File: config.mk
export PLATFORM = ihp-sg13g2
export DESIGN_NAME = cart_header_loader
export DESIGN_NICKNAME = d
export VERILOG_FILES = /design/src/rtl/cart_header_loader.sv
export SDC_FILE = /design/constraint.sdc
export NUM_CORES = 1
export LEC_CHECK = 0
export ABC_AREA = 1
export BUFFER_PORTS_ARGS = -buffer_cell sg13g2_buf_4
export CAP_MARGIN = 20
export CORE_MARGIN = 17
export CORE_UTILIZATION = 35
export CTS_CLUSTER_DIAMETER = 120
export DETAILED_ROUTE_END_ITERATION = 8
export GPL_ROUTABILITY_DRIVEN = 0
export SYNTH_ARGS = -nofsm -noshare
export SYNTH_HDL_FRONTEND = slang
export SYNTH_SLANG_ARGS = --single-unit
File: constraint.sdc
create_clock -name clk -period 5.9 [get_ports clk]
set_clock_uncertainty 0.2 [all_clocks]
set_input_delay 0.59 -clock clk [delete_from_list [all_inputs] [get_ports clk]]
set_output_delay 0.59 -clock clk [all_outputs]
set_load 0.01 [all_outputs]
File: src/rtl/cart_header_loader.sv
// Boot-time cartridge header scanner: reads 0x134..0x14D, verifies checksum and
// cartridge type, then configures the mapper and releases its reset.
module cart_header_loader #(
    parameter int TIMEOUT = 255
) (
    input  logic        clk,
    input  logic        reset,
    output logic        mem_req,
    output logic [20:0] mem_adr,
    input  logic        mem_ack,
    input  logic [7:0]  mem_data,
    output logic        mbc_reset,
    output logic [2:0]  rom_size,
    output logic [1:0]  ram_size,
    output logic [7:0]  cart_type,
    output logic        done,
    output logic        err,
    output logic [1:0]  err_code
);

    localparam int              TW        = $clog2(TIMEOUT + 1);
    localparam logic [TW-1:0]   T_LAST    = TW'(TIMEOUT - 1);
    localparam logic [20:0]     ADR_FIRST = 21'h134;
    localparam logic [20:0]     ADR_TYPE  = 21'h147;
    localparam logic [20:0]     ADR_ROM   = 21'h148;
    localparam logic [20:0]     ADR_RAM   = 21'h149;
    localparam logic [20:0]     ADR_CHK   = 21'h14D;

    typedef enum logic [2:0] {IDLE, REQ, STEP, CHECK, DONE, ERR} state_t;

    state_t        state, state_next;
    logic [20:0]   adr;
    logic [7:0]    sum;
    logic [7:0]    type_byte;
    logic [7:0]    rom_byte;
    logic [7:0]    ram_byte;
    logic [7:0]    chk_byte;
    logic [TW-1:0] tcnt;
    logic [1:0]    code;
    logic          timed_out;
    logic          sum_ok;
    logic          hdr_ok;

    // The edge that would make the count reach TIMEOUT is the abort edge.
    assign timed_out = (tcnt == T_LAST);
    assign sum_ok    = (sum == chk_byte);
    assign hdr_ok    = (type_byte <= 8'h03) && (rom_byte <= 8'h06) &&
                       (ram_byte == 8'h00 || ram_byte == 8'h02 || ram_byte == 8'h03);

    // NOTE: sequential state uses non-blocking assignments so every register
    // samples pre-edge values regardless of process ordering.
    always_ff @(posedge clk) begin
        if (reset) state <= IDLE;
        else       state <= state_next;
    end

    // NOTE: defaults first so no path leaves state_next unassigned (no latch).
    always_comb begin
        state_next = state;
        case (state)
            IDLE:  state_next = REQ;
            REQ: begin
                if (mem_ack)        state_next = STEP;
                else if (timed_out) state_next = ERR;
            end
            STEP:  state_next = (adr == ADR_CHK) ? CHECK : REQ;
            CHECK: state_next = (sum_ok && hdr_ok) ? DONE : ERR;
            DONE:  state_next = DONE;
            ERR:   state_next = ERR;
            default: state_next = IDLE;
        endcase
    end

    always_ff @(posedge clk) begin
        if (reset) begin
            adr       <= '0;
            sum       <= '0;
            type_byte <= '0;
            rom_byte  <= '0;
            ram_byte  <= '0;
            chk_byte  <= '0;
            tcnt      <= '0;
            code      <= '0;
        end else begin
            case (state)
                IDLE: begin
                    adr  <= ADR_FIRST;
                    sum  <= '0;
                    tcnt <= '0;
                end
                REQ: begin
                    if (mem_ack) begin
                        if (adr == ADR_CHK) chk_byte <= mem_data;
                        else                sum      <= sum - mem_data - 8'd1;
                        if (adr == ADR_TYPE) type_byte <= mem_data;
                        if (adr == ADR_ROM)  rom_byte  <= mem_data;
                        if (adr == ADR_RAM)  ram_byte  <= mem_data;
                    end else if (timed_out) begin
                        code <= 2'd1;
                    end else begin
                        tcnt <= tcnt + 1'b1;
                    end
                end
                STEP: begin
                    tcnt <= '0;
                    if (adr != ADR_CHK) adr <= adr + 21'd1;
                end
                CHECK: begin
                    if (!sum_ok)      code <= 2'd2;
                    else if (!hdr_ok) code <= 2'd3;
                end
                default: ;
            endcase
        end
    end

    // Configuration outputs are gated by DONE so they switch with done itself.
    assign mem_req   = (state == REQ);
    assign mem_adr   = adr;
    assign done      = (state == DONE);
    assign err       = (state == ERR);
    assign mbc_reset = ~done;
    assign err_code  = code;
    assign rom_size  = done ? rom_byte[2:0] : 3'd0;
    assign ram_size  = done ? ram_byte[1:0] : 2'd0;
    assign cart_type = done ? type_byte     : 8'd0;

endmodule

==> insert_results.sql, run 1 <==
INSERT INTO impl_metrics (metric_group, metric, value, unit) VALUES
('timing', 'timing.final.max_slew_violations', '0', ''),
('power_and_ir_drop', 'leakage', '720', 'nW'),
('clock_tree', 'tritoncts', 'done', ''),
('setup_path', 'worst_setup_path_end_kind', 'flip-flop', ''),
('timing', 'fanout_violations', '1', ''),
('floorplan', 'dieArea', '31400', 'um2'),
('global_route', 'number_of_antenna_violations_at_the_first_check_in_global_routing', '0', ''),
('yosys', 'yosys.area_share.simple', '19.9', '%'),
('timing', 'hold_vio_cnt_final', '0', ''),
('finish', 'layout-drive-gt1-share', '12.6', '%'),
('timing', 'period_utilization_post_route', '39.6', '%'),
('clock_tree', 'number_of_cts_inserted_buffers', '17', ''),
('routing', 'post_drt_via_cell_ratio', '5.63', ''),
('yosys', 'syn_area_per_cell', '14.6', 'um2'),
('clock_tree', 'ctsRootBufferMaster', 'buf_8', ''),
('placed_design', 'dp_hpwl', '11.0', 'mm'),
('clock_tree', 'cts_hold_buffers', '0', ''),
('floorplan', 'initial_utilization', '36.0', '%'),
('yosys', 'synthesis.area', '7170', 'um2'),
('routing', 'remaining_drc_errors', '0', ''),
('yosys', 'synth-seq-area-share', '50.6', '%'),
('yosys', 'post_synthesis_register_bit_count', '74', ''),
('finish', 'area_growth_syn_to_fin', '28.3', '%'),
('yosys', 'synth_largest_area_cell', 'dfrbpq_1', ''),
('yosys', 'synth_compound_gate_area_share', '17.9', '%'),
('clock_tree', 'tritoncts_num_sinks', '74', ''),
('setup_path', 'crit_end', 'mem_adr[20]$_SDFFE_PP0P_', ''),
('setup_path', 'timing.rr.end', 'mem_adr[20]$_SDFFE_PP0P_', ''),
('finish', 'finish.cell_count_without_fillers', '637', ''),
('clock_tree', 'skew_pair_late_insertion_delay', '0.29', 'ns'),
('placed_design', 'dp.cells', '614', ''),
('yosys', 'synth_comb_area_leader', 'simple AND/OR/NAND/NOR gates', ''),
('yosys', 'netlist-cell-type-count', '28', ''),
('timing', 'period_minus_slack', '2.33', 'ns'),
('job', 'max_capacitance_violation_count', '0', ''),
('floorplan', 'core_area', '19900', 'um2'),
('clock_tree', 'post_cts_resized', '0', ''),
('timing', 'max-slew-margin-rel', '82.8', '%'),
('yosys', 'mapped_cells', '492', ''),
('timing', 'tightestPinTransition', '0.431', 'ns'),
('yosys', 'yosysWarningCount', '1', ''),
('timing', 'maxClockFrequency', '0.428', 'GHz'),
('yosys', 'muxShareOfSynthArea', '0', '%'),
('clock_tree', 'max-clock-path-buffers', '2', ''),
('clock_tree', 'cts.reportedPaths.clkPinSlew', '0.03', 'ns'),
('timing', 'setup-violations-final', '0', ''),
('global_route', 'global_route.overflow_total', '0', ''),
('global_route', 'grt_first_pass_wirelength', '22.4', 'mm'),
('setup_path', 'critPathArrivalTime', '2.31', 'ns'),
('setup_path', 'setup.worst_path.start_class', 'flip-flop', ''),
('floorplan', 'die_width', '177', 'um'),
('global_route', 'number_of_global_route_vias_before_repair', '3606', ''),
('global_route', 'global_route.usage.total', '6.29', '%'),
('min_path', 'worstHoldStart', 'ram_byte[6]$_SDFFE_PP0P_', ''),
('clock_tree', 'htree_num_levels', '4', ''),
('clock_tree', 'post-cts-setup-buffers', '0', ''),
('run_status', 'failed_checks', 'max-fanout violations', ''),
('global_route', 'maximum_number_of_pins_on_one_net_before_global_route_repair', '17', ''),
('timing', 'setup_repair_after_global_routing_missed_its_margin', 'false', ''),
('finish', 'utilization', '46.1', '%'),
('routing', 'route.detailed.wl_per_inst', '21.8', 'um'),
('finish', 'final.fill_count', '1207', ''),
('run_status', 'status', 'finished with violations', ''),
('floorplan', 'std_cell_rows', '37', ''),
('min_path', 'hold_crit_class', 'reg -> reg', ''),
('setup_path', 'regToRegSetupSlack', '3.57', 'ns'),
('yosys', 'area_share_of_the_leading_cell_type_in_the_synthesized_netlist', '50.6', '%'),
('setup_path', 'timing_worst_setup_path_type', 'reg -> reg', ''),
('routing', 'ant_nets', '0', ''),
('placed_design', 'place.port_buffers', '50', ''),
('yosys', 'synth_commonest_cells', 'dfrbpq_1 (74), inv_1 (74), a21oi_1 (71)', '');
-- layout by cell type (no fill, tap or decap), drive strengths merged --
master,n
and4,1
nor3,24
nand2b,7
a221oi,7
xor2,2
buf,93
o21ai,51
xnor2,12
nand3b,1
nand2,51
nor2,40
nand3,14
nor2b,5
a21oi,71
dfrbpq,74
a22oi,6
tiehi,74
nand4,11
inv,82
nor4,7
and3,3
a21o,1
-- final cells by class --
| cell class | instances | area (um2) | area share (%) |
|---|---|---|---|
| tie | 74 | 537 | 5.84 |
| sequential | 74 | 3630 | 39.4 |
| multi-input combinational | 314 | 2920 | 31.7 |
| inverter | 76 | 421 | 4.58 |
| clock buffer | 17 | 749 | 8.15 |
| clock inverter | 6 | 32.7 | 0.355 |
| timing repair buffer | 76 | 914 | 9.94 |
-- critical path, cell delays in order (launching register included) --
cell and delay [ns]:
dfrbpq_1 0.24, nand2_2 0.09, nor2_2 0.07, nand4_1 0.22, nor3_2 0.22, nand4_1 0.28
nor3_2 0.23, nand3_1 0.21, nor3_2 0.14, nand3_1 0.10, nand2_1 0.06, nand2_2 0.06
nor2b_2 0.06, nor2_2 0.03
-- how the worst min path moves through the flow --
| stage | depth (start not counted) | end | slack [ns] |
|---|---|---|---|
| 5_1_grt | 2 | rom_byte[5]$_SDFFE_PP0P_ | 0.11 |
| 3_5_place_dp | 2 | rom_byte[6]$_SDFFE_PP0P_ | 0.08 |
| 2_1_floorplan | 2 | ram_byte[7]$_SDFFE_PP0P_ | 0.07 |
| 6_report | 2 | ram_byte[6]$_SDFFE_PP0P_ | 0.09 |
| 4_1_cts | 2 | ram_byte[6]$_SDFFE_PP0P_ | 0.09 |
| 3_3_place_gp | 2 | rom_byte[6]$_SDFFE_PP0P_ | 0.08 |
-- metrics by stage --
| stage | hold slack, ns | cell area (um2) | setup slack [ns] | power (mW) |
|---|---|---|---|---|
| floorplan | 0.0657 | 7700 | 3.91 | 0.776 |
| global placement | 0.0779 | 8420 | 3.74 | 0.813 |
| detailed placement | 0.0810 | 8420 | 3.65 | 0.815 |
| CTS | 0.0917 | 9200 | 3.64 | 1.40 |
| global route | 0.109 | 9200 | 3.38 | 1.43 |
| finish | 0.0912 | 9200 | 3.57 | 1.39 |
-- power by group --
| group | total [mW] | switching (mW) | internal, mW |
|---|---|---|---|
| Combinational | 0.107 | 0.0708 | 0.0363 |
| Clock | 0.579 | 0.170 | 0.408 |
| Sequential | 0.703 | 0.00757 | 0.696 |
| Total | 1.39 | 0.248 | 1.14 |
-- cells by family after synthesis --
kind of cell,after synthesis
compound gates,136
xor+xnor,14
buf+inv,103
flops,74
other cells,1
simple gates,164
-- per-layer routing --
metal,GRT usage [%],routed length [um],vias to the layer above
Metal2,15.4,7270,1598
Metal4,0.101,305,0
Metal5,0,0,-
Metal1,-,-,1915
Metal3,10.2,6310,72
-- flip-flops by register name, summed over array words and instances, names as in the netlist --
signal and count:
mem_adr 21, chk_byte 8, ram_byte 8, rom_byte 8, sum 8, tcnt 8, type_byte 8, state 3
err_code 2
No activity file was read; power rests on OpenSTA's default activity.
==> run 2: changes to the inputs <==
==> constraint.sdc (replaced) <==
create_clock -name clk -period 2.25 [get_ports clk]
set_clock_uncertainty 0.2 [all_clocks]
set_input_delay 0.225 -clock clk [delete_from_list [all_inputs] [get_ports clk]]
set_output_delay 0.225 -clock clk [all_outputs]
set_load 0.01 [all_outputs]
==> insert_results.sql, run 2 (same netlist as run 1, synthesis figures left out) <==
INSERT INTO impl_metrics (metric_group, metric, value, unit) VALUES
('run_status', 'status', 'finished with violations', ''),
('run_status', 'failed_checks', 'max-fanout violations', ''),
('routing', 'remaining_drc_errors', '0', ''),
('routing', 'metal3RoutedLength', '6.22', 'mm'),
('placed_design', 'post-place-ws', '0.225', 'ns'),
('clock_tree', 'post_cts_resized', '0', ''),
('setup_path', 'crit_fanout', '6', ''),
('clock_tree', 'max-clock-path-buffers', '2', ''),
('floorplan', 'dieArea', '31400', 'um2'),
('job', 'max_capacitance_violation_count', '0', ''),
('setup_path', 'required', '2.22', 'ns'),
('clock_tree', 'skew_pair_late_insertion_delay', '0.30', 'ns'),
('clock_tree', 'tritoncts_num_sinks', '74', ''),
('timing', 'tightestPinTransition', '0.333', 'ns'),
('setup_path', 'critPathArrivalTime', '1.99', 'ns'),
('global_route', 'number_of_global_route_vias_before_repair', '3545', ''),
('routing', 'via_count', '3600', ''),
('routing', 'route.detailed.wl_per_inst', '21.4', 'um'),
('floorplan', 'die_width', '177', 'um'),
('clock_tree', 'tritoncts', 'done', ''),
('finish', 'utilization', '47.3', '%'),
('routing', 'post_drt_via_cell_ratio', '5.48', ''),
('timing', 'totalNegativeSetupSlack', '0', 'ns'),
('finish', 'layout-drive-gt1-share', '12.5', '%'),
('floorplan', 'initial_utilization', '36.0', '%'),
('timing', 'hold_vio_cnt_final', '0', ''),
('timing', 'period_minus_slack', '2.01', 'ns'),
('min_path', 'hold_crit_class', 'reg -> reg', ''),
('global_route', 'maximum_number_of_pins_on_one_net_before_global_route_repair', '17', ''),
('timing', 'post-route-worst-setup-slack', '0.235', 'ns'),
('finish', 'largest_reg_flops', '21', ''),
('global_route', 'number_of_antenna_violations_at_the_first_check_in_global_routing', '0', ''),
('timing', 'fanout_violations', '1', ''),
('setup_path', 'worst_setup_path_end_kind', 'flip-flop', ''),
('finish', 'final_cell_mix', 'inv_1 (80), dfrbpq_1 (74), tiehi (74)', ''),
('timing', 'period_utilization_post_route', '89.5', '%'),
('timing', 'maxClockFrequency', '0.496', 'GHz'),
('power_and_ir_drop', 'power.density', '388', 'nW/um2'),
('power_and_ir_drop', 'total_power', '3.66', 'mW'),
('floorplan', 'fp.dieH', '177', 'um'),
('finish', 'area_growth_syn_to_fin', '31.7', '%'),
('routing', 'drt-metal2-wl', '7.53', 'mm'),
('finish', 'final_common_cell', 'inv_1', ''),
('finish', 'layout.nets', '664', ''),
('global_route', 'global_route.usage.total', '6.25', '%'),
('routing', 'detail_route.iter0.violations', '185', ''),
('placed_design', 'dp.cells', '621', ''),
('timing', 'setup-violations-final', '0', ''),
('routing', 'ant_nets', '0', ''),
('timing', 'timing.final.max_slew_violations', '0', ''),
('routing', 'detail_route.first_pass.iterations', '4', ''),
('placed_design', 'place.port_buffers', '50', ''),
('placed_design', 'dp_hpwl', '11.0', 'mm'),
('finish', 'antennaDiodeCount', '0', ''),
('timing', 'max-slew-margin-rel', '86.7', '%'),
('power_and_ir_drop', 'vdd_ir_drop_max', '11.9', 'mV'),
('global_route', 'grt_first_pass_wirelength', '22.3', 'mm'),
('clock_tree', 'number_of_cts_inserted_buffers', '17', ''),
('routing', 'wl', '14.1', 'mm'),
('floorplan', 'num_io_pins', '51', ''),
('setup_path', 'timing_worst_setup_path_type', 'reg -> reg', ''),
('floorplan', 'std_cell_rows', '37', ''),
('setup_path', 'setup.worst_path.start_class', 'flip-flop', ''),
('clock_tree', 'ctsRootBufferMaster', 'buf_8', ''),
('routing', 'metal4_wirelength', '305', 'um'),
('clock_tree', 'htree_num_levels', '4', ''),
('timing', 'setup_repair_after_global_routing_missed_its_margin', 'false', ''),
('floorplan', 'well_tap_count', '0', ''),
('global_route', 'global_route.overflow_total', '0', ''),
('finish', 'finish.cell_count_without_fillers', '657', ''),
('clock_tree', 'cts.reportedPaths.clkPinSlew', '0.03', 'ns'),
('power_and_ir_drop', 'leakage', '710', 'nW'),
('floorplan', 'core_area', '19900', 'um2');
==> run 2: cell types whose count changed in the layout (fill, tap and decap cells not counted) <==
cell,previous run,this run
dlygate4sd3_1,0,10
buf_1,26,34
buf_2,0,2
==> run 2: critical path: stages, from the launching register on <==
cell	delay, ns
dfrbpq_1	0.24
nand2_2	0.10
nor2_2	0.07
nand4_1	0.10
buf_2	0.12
nor3_2	0.08
nand4_1	0.14
nor3_2	0.20
nand4_1	0.25
nor3_2	0.15
nand3_1	0.09
nand2_1	0.06
nand2_2	0.05
nor2_2	0.05
==> run 2: area by class of cell <==
class / instances / area, um2
clock buffer: 17 / 749
clock inverter: 6 / 32.7
fill: 1189 / 10500
inverter: 76 / 421
multi-input combinational: 314 / 2920
sequential: 74 / 3630
tie: 74 / 537
timing repair buffer: 96 / 1150
==> run 2: power by group <==
| part | switching (mW) | internal [mW] |
|---|---|---|
| Combinational | 0.187 | 0.105 |
| Sequential | 0.0192 | 1.82 |
| Clock | 0.455 | 1.07 |
==> run 2: path summary, 6_finish.rpt <==
kind	from	to	slack [ns]	cells past startpoint
max	mem_adr[0]$_SDFFE_PP0P_	mem_adr[20]$_SDFFE_PP0P_	0.24	13
min	rom_byte[7]$_SDFFE_PP0P_	rom_byte[7]$_SDFFE_PP0P_	0.09	2
min reg2reg	rom_byte[7]$_SDFFE_PP0P_	rom_byte[7]$_SDFFE_PP0P_	0.09	2
max reg2reg	mem_adr[0]$_SDFFE_PP0P_	mem_adr[20]$_SDFFE_PP0P_	0.24	13
==> run 2: what timing repair did <==
action / CTS / global route
setup buffers: 0 / 3
setup endpoints to repair: 0 / 2
endpoints found under the hold margin: 40 / 0
hold buffers: 10 / 0
==> run 2: metrics by stage <==
stage	hold slack (ns)	instance area [um2]
CTS	0.0930	9410
finish	0.0883	9440
floorplan	0.0657	7700
detailed placement	0.0846	8470
global placement	0.0788	8470
global route	0.109	9440
==> run 2: layer usage <==
metal	share of wire, %	vias to the layer above	global-route usage [%]
Metal5	0	-	0
Metal4	2.2	0	0
Metal3	44	66	9.96
Metal2	54	1578	15.6
Metal1	-	1956	-
==> run 3: changes to the inputs <==
==> constraint.sdc (replaced) <==
create_clock -name clk -period 2.25 [get_ports clk]
set_clock_uncertainty 0.2 [all_clocks]
set_input_delay 0.3375 -clock clk [delete_from_list [all_inputs] [get_ports clk]]
set_output_delay 0.3375 -clock clk [all_outputs]
set_load 0.01 [all_outputs]
==> insert_results.sql, run 3 (same netlist as run 1, synthesis figures left out) <==
INSERT INTO impl_metrics (metric_group, metric, value, unit) VALUES
('timing', 'setup-violations-final', '0', ''),
('power_and_ir_drop', 'vdd_ir_drop_max', '11.8', 'mV'),
('timing', 'period_utilization_post_route', '89.2', '%'),
('global_route', 'grt_first_pass_wirelength', '22.0', 'mm'),
('power_and_ir_drop', 'cell_internal_pwr', '2.99', 'mW'),
('timing', 'fin_worst_hold_slack', '0.0150', 'ns'),
('min_path', 'worstHoldStart', 'reset', ''),
('power_and_ir_drop', 'clkPwrFrac', '41.8', '%'),
('run_status', 'failed_checks', 'max-fanout violations', ''),
('routing', 'route.detailed.wl_per_inst', '21.5', 'um'),
('floorplan', 'fp.dieH', '177', 'um'),
('power_and_ir_drop', 'combinationalPowerShare', '7.7', '%'),
('floorplan', 'num_io_pins', '51', ''),
('routing', 'via_count', '3535', ''),
('timing', 'setup_repair_after_global_routing_missed_its_margin', 'false', ''),
('setup_path', 'worst-r2r-cell-count', '13', ''),
('finish', 'area_growth_syn_to_fin', '29.4', '%'),
('power_and_ir_drop', 'total_power', '3.65', 'mW'),
('finish', 'antennaDiodeCount', '0', ''),
('clock_tree', 'skew_pair_late_insertion_delay', '0.30', 'ns'),
('clock_tree', 'number_of_cts_inserted_buffers', '17', ''),
('min_path', 'hold-path-endpoint', 'mem_adr[18]$_SDFFE_PP0P_', ''),
('power_and_ir_drop', 'seq_power_share', '50.5', '%'),
('timing', 'max-slew-margin-rel', '87.1', '%'),
('finish', 'layout-drive-gt1-share', '12.7', '%'),
('setup_path', 'timing.rr.end', 'mem_adr[20]$_SDFFE_PP0P_', ''),
('timing', 'totalNegativeSetupSlack', '0', 'ns'),
('clock_tree', 'max-clock-path-buffers', '2', ''),
('finish', 'final_common_cell', 'inv_1', ''),
('floorplan', 'core_area', '19900', 'um2'),
('power_and_ir_drop', 'switchingPower', '0.660', 'mW'),
('clock_tree', 'htree_num_levels', '4', ''),
('global_route', 'number_of_global_route_vias_before_repair', '3488', ''),
('power_and_ir_drop', 'power.share.switching', '18.1', '%'),
('timing', 'tightestPinTransition', '0.324', 'ns'),
('min_path', 'hold_crit_class', 'in -> reg', ''),
('finish', 'final.fill_count', '1200', ''),
('setup_path', 'regToRegSetupSlack', '0.24', 'ns'),
('global_route', 'maximum_number_of_pins_on_one_net_before_global_route_repair', '17', ''),
('power_and_ir_drop', 'power.density', '394', 'nW/um2'),
('global_route', 'global_route.overflow_total', '0', ''),
('finish', 'utilization', '46.5', '%'),
('timing', 'hold_vio_cnt_final', '0', ''),
('floorplan', 'initial_utilization', '36.0', '%'),
('finish', 'layout.nets', '654', ''),
('timing', 'fanout_violations', '1', ''),
('finish', 'final_cell_mix', 'inv_1 (80), dfrbpq_1 (74), tiehi (74)', ''),
('setup_path', 'critPathArrivalTime', '1.99', 'ns'),
('routing', 'detail_route.first_pass.iterations', '4', ''),
('power_and_ir_drop', 'leakage', '717', 'nW'),
('timing', 'maxClockFrequency', '0.498', 'GHz'),
('setup_path', 'regToRegStartpoint', 'mem_adr[0]$_SDFFE_PP0P_', ''),
('run_status', 'status', 'finished with violations', ''),
('clock_tree', 'tritoncts_num_sinks', '74', ''),
('placed_design', 'place.port_buffers', '50', ''),
('setup_path', 'worst_setup_path_end_kind', 'flip-flop', ''),
('floorplan', 'well_tap_count', '0', ''),
('clock_tree', 'tritoncts', 'done', ''),
('timing', 'timing.final.max_slew_violations', '0', ''),
('floorplan', 'std_cell_rows', '37', ''),
('routing', 'wl', '13.9', 'mm'),
('finish', 'largest_reg_flops', '21', ''),
('floorplan', 'die_width', '177', 'um'),
('routing', 'detail_route.iter0.violations', '189', ''),
('timing', 'period_minus_slack', '2.01', 'ns'),
('setup_path', 'setup.worst_path.start_class', 'flip-flop', ''),
('setup_path', 'crit_fanout', '6', ''),
('setup_path', 'required', '2.23', 'ns'),
('global_route', 'global_route.usage.total', '6.17', '%'),
('job', 'max_capacitance_violation_count', '0', ''),
('clock_tree', 'cts.reportedPaths.clkPinSlew', '0.03', 'ns'),
('global_route', 'number_of_antenna_violations_at_the_first_check_in_global_routing', '0', ''),
('routing', 'remaining_drc_errors', '0', ''),
('placed_design', 'dp_hpwl', '11.0', 'mm'),
('routing', 'ant_nets', '0', ''),
('floorplan', 'dieArea', '31400', 'um2'),
('routing', 'post_drt_via_cell_ratio', '5.46', ''),
('setup_path', 'timing_worst_setup_path_type', 'reg -> reg', ''),
('min_path', 'min_path_cells', '2', ''),
('clock_tree', 'ctsRootBufferMaster', 'buf_8', '');
-- run 3: cell types whose count changed in the layout (fill, tap and decap cells not counted) --
cell,delta
dlygate4sd3_1,-10
-- run 3: worst max path at each step --
| stage | end | startpoint | cells after the start | slack [ns] |
|---|---|---|---|---|
| 3_3_place_gp | mem_adr[20]$_SDFFE_PP0P_ | mem_adr[0]$_SDFFE_PP0P_ | 12 | 0.28 |
| 6_report | mem_adr[20]$_SDFFE_PP0P_ | mem_adr[0]$_SDFFE_PP0P_ | 13 | 0.24 |
| 5_1_grt | mem_adr[20]$_SDFFE_PP0P_ | mem_adr[0]$_SDFFE_PP0P_ | 14 | 0.04 |
| 3_5_place_dp | mem_adr[20]$_SDFFE_PP0P_ | mem_adr[0]$_SDFFE_PP0P_ | 12 | 0.23 |
| 2_1_floorplan | mem_adr[20]$_SDFFE_PP0P_ | mem_adr[0]$_SDFFE_PP0P_ | 12 | 0.27 |
| 4_1_cts | mem_adr[20]$_SDFFE_PP0P_ | mem_adr[0]$_SDFFE_PP0P_ | 12 | 0.21 |
-- run 3: power groups by stage --
stage / clock, mW / combinational (mW) / sequential (mW)
finish: 1.53 / 0.282 / 1.84
global route: 1.61 / 0.320 / 1.85
CTS: 1.55 / 0.282 / 1.84
detailed placement: 0 / 0.281 / 1.86
global placement: 0 / 0.274 / 1.86
floorplan: 0 / 0.179 / 1.86
-- run 3: layer usage --
metal | global-route usage, % | routed length [um]
Metal4 | 0 | 265
Metal2 | 15.4 | 7490
Metal3 | 9.88 | 6180
Metal5 | 0 | 0
-- run 3: what timing repair did --
item,CTS,global route
setup buffers,0,3
hold buffers,0,0
endpoints found under the hold margin,0,0
endpoints found under the setup margin,0,2
gates resized for setup,0,0
-- run 3: worst max-delay path, stage by stage, from the launching register on --
cell and delay [ns]:
dfrbpq_1 0.24, nand2_2 0.09, nor2_2 0.07, nand4_1 0.10
buf_2 0.12, nor3_2 0.08, nand4_1 0.14, nor3_2 0.20
nand4_1 0.25, nor3_2 0.15, nand3_1 0.09, nand2_1 0.06
nand2_2 0.05, nor2_2 0.05
-- run 3: through the flow --
step	setup slack, ns	cells	instance area, um2
final	0.243	647	9280
after floorplan	0.274	565	7700
after global routing	0.0443	647	9280
after detailed placement	0.225	621	8470
after CTS	0.207	644	9250
after global placement	0.284	621	8470
-- run 3: area by class of cell --
class	count	area, um2	share of cell area, %
clock buffers	17	749	8.08
clock inverters	6	32.7	0.352
inverters	76	421	4.54
multi-input cells	314	2920	31.5
flip-flops and latches	74	3630	39.1
tie cells	74	537	5.79
repair buffers	86	991	10.7
